===== config.mk =====
export PLATFORM = asap7
export DESIGN_NAME = serial_add
export DESIGN_NICKNAME = d
export VERILOG_FILES = /design/src/rtl/serial_add_pkg.sv /design/src/rtl/serial_add_full_add.sv /design/src/rtl/serial_add.sv
export SDC_FILE = /design/constraint.sdc
export NUM_CORES = 1
export LEC_CHECK = 0
export BUFFER_PORTS_ARGS = -buffer_cell BUFx2_ASAP7_75t_R
export CAP_MARGIN = 10
export CORE_MARGIN = 0.5
export CORE_UTILIZATION = 62
export CORNER = TC
export CTS_BUF_LIST = BUFx4_ASAP7_75t_R
export CTS_CLUSTER_SIZE = 10
export DETAILED_ROUTE_END_ITERATION = 12
export PLACE_DENSITY = 0.95
export SYNTH_ARGS = -nofsm -noshare
export SYNTH_HDL_FRONTEND = slang
export SYNTH_SLANG_ARGS = --single-unit

===== constraint.sdc =====
# times in ps, capacitances in fF
create_clock -name clk -period 390 [get_ports clk]
set_clock_uncertainty 5 [all_clocks]
set_input_delay 58.5 -clock clk [delete_from_list [all_inputs] [get_ports clk]]
set_output_delay 58.5 -clock clk [all_outputs]
set_load 5 [all_outputs]

===== src/rtl/serial_add_pkg.sv =====
// Shared constants and state encoding for the bit-serial adder.
package serial_add_pkg;

    localparam int SA_WIDTH = 8;
    localparam int SA_CNT_W = $clog2(SA_WIDTH + 1);

    typedef enum logic [1:0] {
        IDLE = 2'd0,
        RUN  = 2'd1,
        DONE = 2'd2
    } state_e;

    function automatic int cnt_w(input int w);
        return $clog2(w + 1);
    endfunction

endpackage


===== src/rtl/serial_add_full_add.sv =====
// One-bit full adder used as the serial datapath's single adder cell.
module full_add (
    input  logic a_i,
    input  logic b_i,
    input  logic ci_i,
    output logic s_o,
    output logic co_o
);

    assign s_o  = a_i ^ b_i ^ ci_i;
    assign co_o = (a_i & b_i) | (ci_i & (a_i ^ b_i));

endmodule


===== src/rtl/serial_add.sv =====
// Bit-serial adder, LSB first, start/busy/done handshake.
// Optional subtract mode (port sub) when SERIAL_ADD_SUB_EN is defined.
module serial_add
    import serial_add_pkg::*;
#(
    parameter int WIDTH = SA_WIDTH
) (
    input  logic             clk,
    input  logic             rst,
    input  logic             start,
    input  logic [WIDTH-1:0] a,
    input  logic [WIDTH-1:0] b,
    input  logic             ci,
`ifdef SERIAL_ADD_SUB_EN
    input  logic             sub,
`endif
    output logic             busy,
    output logic             done,
    output logic [WIDTH-1:0] y,
    output logic             co
);

    localparam int CW = cnt_w(WIDTH);

    state_e           state_q, state_d;
    logic [WIDTH-1:0] a_q, b_q, y_q;
    logic             c_q, co_q;
    logic [CW-1:0]    cnt_q;
    logic             sub_in, sub_q;
    logic             accept, last_bit;
    logic             fa_s, fa_co;

`ifdef SERIAL_ADD_SUB_EN
    assign sub_in = sub;
`else
    assign sub_in = 1'b0;
`endif

    // A new op is taken from IDLE or straight out of DONE (back-to-back).
    assign accept   = start && (state_q != RUN);
    assign last_bit = (cnt_q == CW'(WIDTH - 1));

    full_add u_fa (
        .a_i  (a_q[0]),
        .b_i  (b_q[0]),
        .ci_i (c_q),
        .s_o  (fa_s),
        .co_o (fa_co)
    );

    always_ff @(posedge clk) begin
        if (rst) state_q <= IDLE;
        else     state_q <= state_d;
    end

    always_comb begin
        state_d = state_q;
        case (state_q)
            IDLE:    if (start) state_d = RUN;
            RUN:     if (last_bit) state_d = DONE;
            DONE:    state_d = start ? RUN : IDLE;
            default: state_d = IDLE;
        endcase
    end

    always_comb begin
        busy = (state_q == RUN);
        done = (state_q == DONE);
    end

    always_ff @(posedge clk) begin
        if (rst) begin
            a_q   <= '0;
            b_q   <= '0;
            y_q   <= '0;
            c_q   <= 1'b0;
            co_q  <= 1'b0;
            sub_q <= 1'b0;
            cnt_q <= '0;
        end else if (accept) begin
            // Subtract is a + ~b + ~ci; the borrow is the inverted carry.
            a_q   <= a;
            b_q   <= sub_in ? ~b : b;
            c_q   <= sub_in ? ~ci : ci;
            sub_q <= sub_in;
            cnt_q <= '0;
        end else if (state_q == RUN) begin
            a_q   <= a_q >> 1;
            b_q   <= b_q >> 1;
            y_q   <= {fa_s, y_q[WIDTH-1:1]};
            c_q   <= fa_co;
            cnt_q <= cnt_q + CW'(1);
            if (last_bit) co_q <= sub_q ? ~fa_co : fa_co;
        end
    end

    assign y  = y_q;
    assign co = co_q;

endmodule


==> Yosys cells after proc, flatten, opt, wreduce, memory -nomap -nowiden <==
Cells that the tools add are included.
Widths: inputs -> output; s select.
{ "word_totals": {"ff_bits": 32, "latchBits": 0, "ramBits": 0, "romBits": 0, "in_bits": 20, "output_inout_bits": 11, "n_memories": 0} }
{ "op_classes": {"addsub": 1, "multipliers": 0, "div": 0, "n_lt_le_gt_ge": 0, "n_eq_ne": 6, "shift": 0, "muxes": 10, "bitwise": 6, "reduce_logical": 7} }
{ "op_table": {"columns": ["op", "count"], "rows": [
  ["$mux 8", 4],
  ["$pmux 2 s3", 1],
  ["$add 4x1->4 const B", 1],
  ["$eq 4x3->1 const B", 1],
  ["$mux 2", 2],
  ["$ne 2x1->1 const B", 2],
  ["$reduce_and 2->1", 2],
  ["$mux 1", 3],
  ["$reduce_and 3->1", 1],
  ["$and 1x1->1", 2],
  ["$eq 2x1->1 const B", 1],
  ["$eq 2x2->1 const B", 1],
  ["$logic_not 2->1", 1],
  ["$ne 2x2->1 const B", 1],
  ["$reduce_bool 2->1", 1],
  ["$reduce_or 2->1", 1],
  ["$xor 1x1->1", 2],
  ["$logic_and 1x1->1", 1],
  ["$not 1->1", 1],
  ["$or 1x1->1", 1]
]} }

==> Longest topological paths before layout <==
{ "logic_depth": {"depth_word": 5, "ltp_mapped": 5} }

==> Modules after synthesis <==
A second synthesis with hierarchy kept.
{ "unflattened": {"cells_unflattened": 182, "hier_area_um2": 23.415} }
{ "modules_own_cells": {"columns": ["mod", "n_inst", "cells_each", "area_per_inst_um2", "seq_area_each_um2"], "rows": [
  ["serial_add", 1, 179, 23.066, 9.331],
  ["full_add", 1, 3, 0.350, 0.000]
]} }

==> Worst setup path after synthesis <==
Ideal clock, no wire load.
{ "synth_path": {"path_type": "register to output", "startpoint": "reg state_q[0]", "endpoint": "out busy", "t_arrival_ps": 182.5, "required_ps": 326.5, "path_slack_ps": 144.0, "stages_incl_launch_ff": 5, "path_buffers": 1, "path_cell_list": "DFFHQNx1 INVx2 NAND2x1 BUFx2 INVx1"} }
{ "synth_between": {"elab_chain_cells": 1} }
{ "synth_lines": {"columns": ["element", "line", "rtl"], "rows": [
  ["start: declaration", "serial_add.sv:25", "state_e state_q, state_d;"],
  ["start signal: assignment", "serial_add.sv:53", "else state_q <= state_d;"],
  ["$eq 2x1->1", "serial_add.sv:67", "busy = (state_q == RUN);"],
  ["end: declaration", "serial_add.sv:17", "output logic busy,"]
]} }
Every way passes these cells.

==> Worst setup path after layout <==
Ends and elaborated chain as after synthesis.

==> summary.md <==
| Metric | Value |
|---|---|
| Outcome | `finished clean` |
| Die Y-Extent | `a little over 7 um` |
| Number of max-cap violations | `0` |
| Final instance area | `26.1 um2` |
| Mapped Cells | `180` |
| Iter 0 DRT Violations | `40` |
| H-tree levels | `2` |
| Via count of the first global-routing pass | `1,581` |
| Inst Count DP | `240` |
| DR vias | `roughly 1,700` |
| Worst Setup End Kind | `primary output` |
| Yosys top cell area share | `slightly above 40%` |
| GRT Total Usage | `between 10 and 15%` |
| CTS max path bufs | `2` |
| Worst setup margin | `approximately 52 ps` |
| Root Driver | `BUFx4` |
| Min cycle time layout | `about 340 ps` |
| CTS tree | `done` |
| Fillers | `about 190` |
| Routed WL | `401 um` |
| Dominant cells by area after synthesis | `DFFHQNx1 (40%), OA211x2 (13%), AO221x1 (8.8%)` |
| Hold depth | `2` |
| Slew of the pin with the lowest slew margin | `about 160 ps` |
| # IOs | `31` |
| Final setup TNS | `0 ps` |
| Critical Setup Path Class | `reg2out` |
| VDD IR max | `2830 uV` |
| Via density | `between 6 and 7` |
| Congestion Overflow GR | `0` |
| Commonest non-fill, non-tap cells in the layout | `INVx1 (35), DFFHQNx1 (32), BUFx2 (30)` |
| Fin util | `between 70 and 80%` |
| Cell variety after synth | `29` |
| Full die area | `between 50 and 60 um2` |
| Clk slew on worst S/H paths | `between 15 and 20 ps` |
| Endpoints failing setup | `0` |
| First-pass GRT wire length | `roughly 640 um` |
| Data required time of the worst path | `327 ps` |
| RSZ-0062 raised after global routing | `false` |
| Gr busiest metal | `M2` |
| Core Area | `between 30 and 40 um2` |
| Area growth, synth to finish | `13.2%` |
| CP arrival | `roughly 270 ps` |
| Fin nets | `roughly 220` |
| Starting Density | `approximately 64%` |
| CTS hold repair buffers | `0` |
| PwrDens | `around 8400 nW/um2` |
| Antenna Violating Nets Remaining | `0` |
| R2r worst-path depth | `4` |
| Area of the multi-input gates | `10.8 um2` |
| Slew Viols, Final | `0` |
| Share of layout cells above drive strength 1 | `38.2%` |
| GR Util M2 | `between 20% and 30%` |
| Area leader, netlist | `DFFHQNx1` |
| First-pass DRT Iterations | `4` |
| Largest net degree at the start of global routing | `35` |
| Skew-Pair Late Insertion Delay | `54 ps` |
| Ant diodes | `0` |
| Synth Register Bits | `32` |
| Routability cong. | `a little under 0.5` |
| Register area share after synthesis | `40.4%` |
| Net Count, Synth | `201` |
| Fmax | `a little under 3000 MHz` |
| Fin crit share | `86.7%` |
| WL/cell | `around 1.6 um` |
| Final hold violations | `0` |
| Min-delay worst type | `in2reg` |
| Number of setup buffers added after CTS | `0` |
| Leakage | `roughly 0.021 uW` |
| Worst-path fanout max | `32` |
| M3 Use GR | `around a fifth` |
| Slew margin rel. | `approximately half` |
| DP Worst Slack | `117 ps` |
| Number of synthesis warnings | `1` |
| Flip-flop and latch area | `a little over 9 um2` |
| Rows | `22` |
| Post-CTS sizing | `0` |
| Grt M4 use | `3.88%` |
| CP startpoint kind | `flop` |
| Die Span X | `~7.1 um` |
| Number of buffers created by CTS | `5` |
| Area after DPL | `between 20 and 30 um2` |
| Clk sinks | `32` |
| Final non-filler cell total | `around 250` |
| Port buffer count | `30` |
| DRC | `0` |
| Detailed-placement wirelength estimate | `roughly 280 um` |
| Post-synthesis cell area | `23.1 um2` |
| Commonest non-fill, non-tap cell in the layout | `INVx1` |
| Mean Syn Cell Area | `about 0.13 um2` |
per-stage QoR:
step	hold WS (ps)	power (uW)
global route	11.8	224
global placement	53.4	157
finish	13.1	219
detailed placement	55.1	158
floorplan	48.2	151
CTS	13.3	219
report_power, final:
part | leakage, uW | internal [uW] | switching [uW]
logic | 0.0128 | 21.3 | 21.7
registers | 0.00719 | 106 | 4.90
clock network | 0.000887 | 32.7 | 32.0
total | 0.0209 | 160 | 58.6
final timing paths:
kind	from	endpoint	slack (ps)
hold / removal	rst	a_q[1]	13
setup reg to reg	state_q[0]	y[2]	111
setup / recovery	state_q[0]	busy	52
hold reg to reg	co	co	57
per-layer routing:
metal / up-vias / wire [um] / part of all wire [%]
M7: - / 0 / 0
M1: 670 / - / -
M2: 912 / 144 / 36
M6: 0 / 0 / 0
M5: 0 / 14 / 3.5
M4: 25 / 36 / 9.0
M3: 121 / 206 / 51
cell families (layout without fill, tap and decap cells):
| logic type | after synthesis | in the layout | share of synthesized area [%] |
|---|---|---|---|
| buffers and inverters | 52 | 76 | 12.8 |
| AOI/OAI and AO/OA | 60 | 60 | 31.8 |
| DFF | 32 | 32 | 40.4 |
| and+or+nand+nor | 35 | 35 | 14.1 |
| adders and majority gates | 1 | 1 | 0.884 |
Yosys cell counts:
cell type	instances
OAI21x1	1
OR4x1	1
BUFx2	12
AO22x1	1
OR3x1	2
AO31x2	1
OA211x2	26
AND5x1	1
OR2x2	1
BUFx3	1
AO21x1	11
AND3x1	3
BUFx4f	1
AOI211x1	1
DFFHQNx1	32
OA31x2	1
AND4x1	4
NAND2x1	2
AO221x1	14
FAx1	1
AND2x2	4
OR4x2	1
NOR2x1	15
AOI21x1	1
OA21x2	3
BUFx6f	2
INVx2	1
NOR3x1	1
INVx1	35
state kept, by name (all words and copies together), names as in the netlist:
register,flops
cnt_q,4
c_q,1
state_q,2
y,8
a_q,8
co,1
b_q,8
critical path, stage by stage (launching register included):
cell and delay, ps:
DFFHQNx1 79, INVx2 56, NAND2x1 36, INVx1 13, BUFx2 28
final cells by class:
type                    instances  share of cell area [%]
repair buffers                 32                    9.04
multi-input cells              96                    41.3
flip-flops and latches         32                    35.7
well taps                      44                    4.91
clock inverters                 1                   0.223
clock buffers                   7                    2.73
inverters                      36                    6.08
No activity file was read; power rests on OpenSTA's default activity.
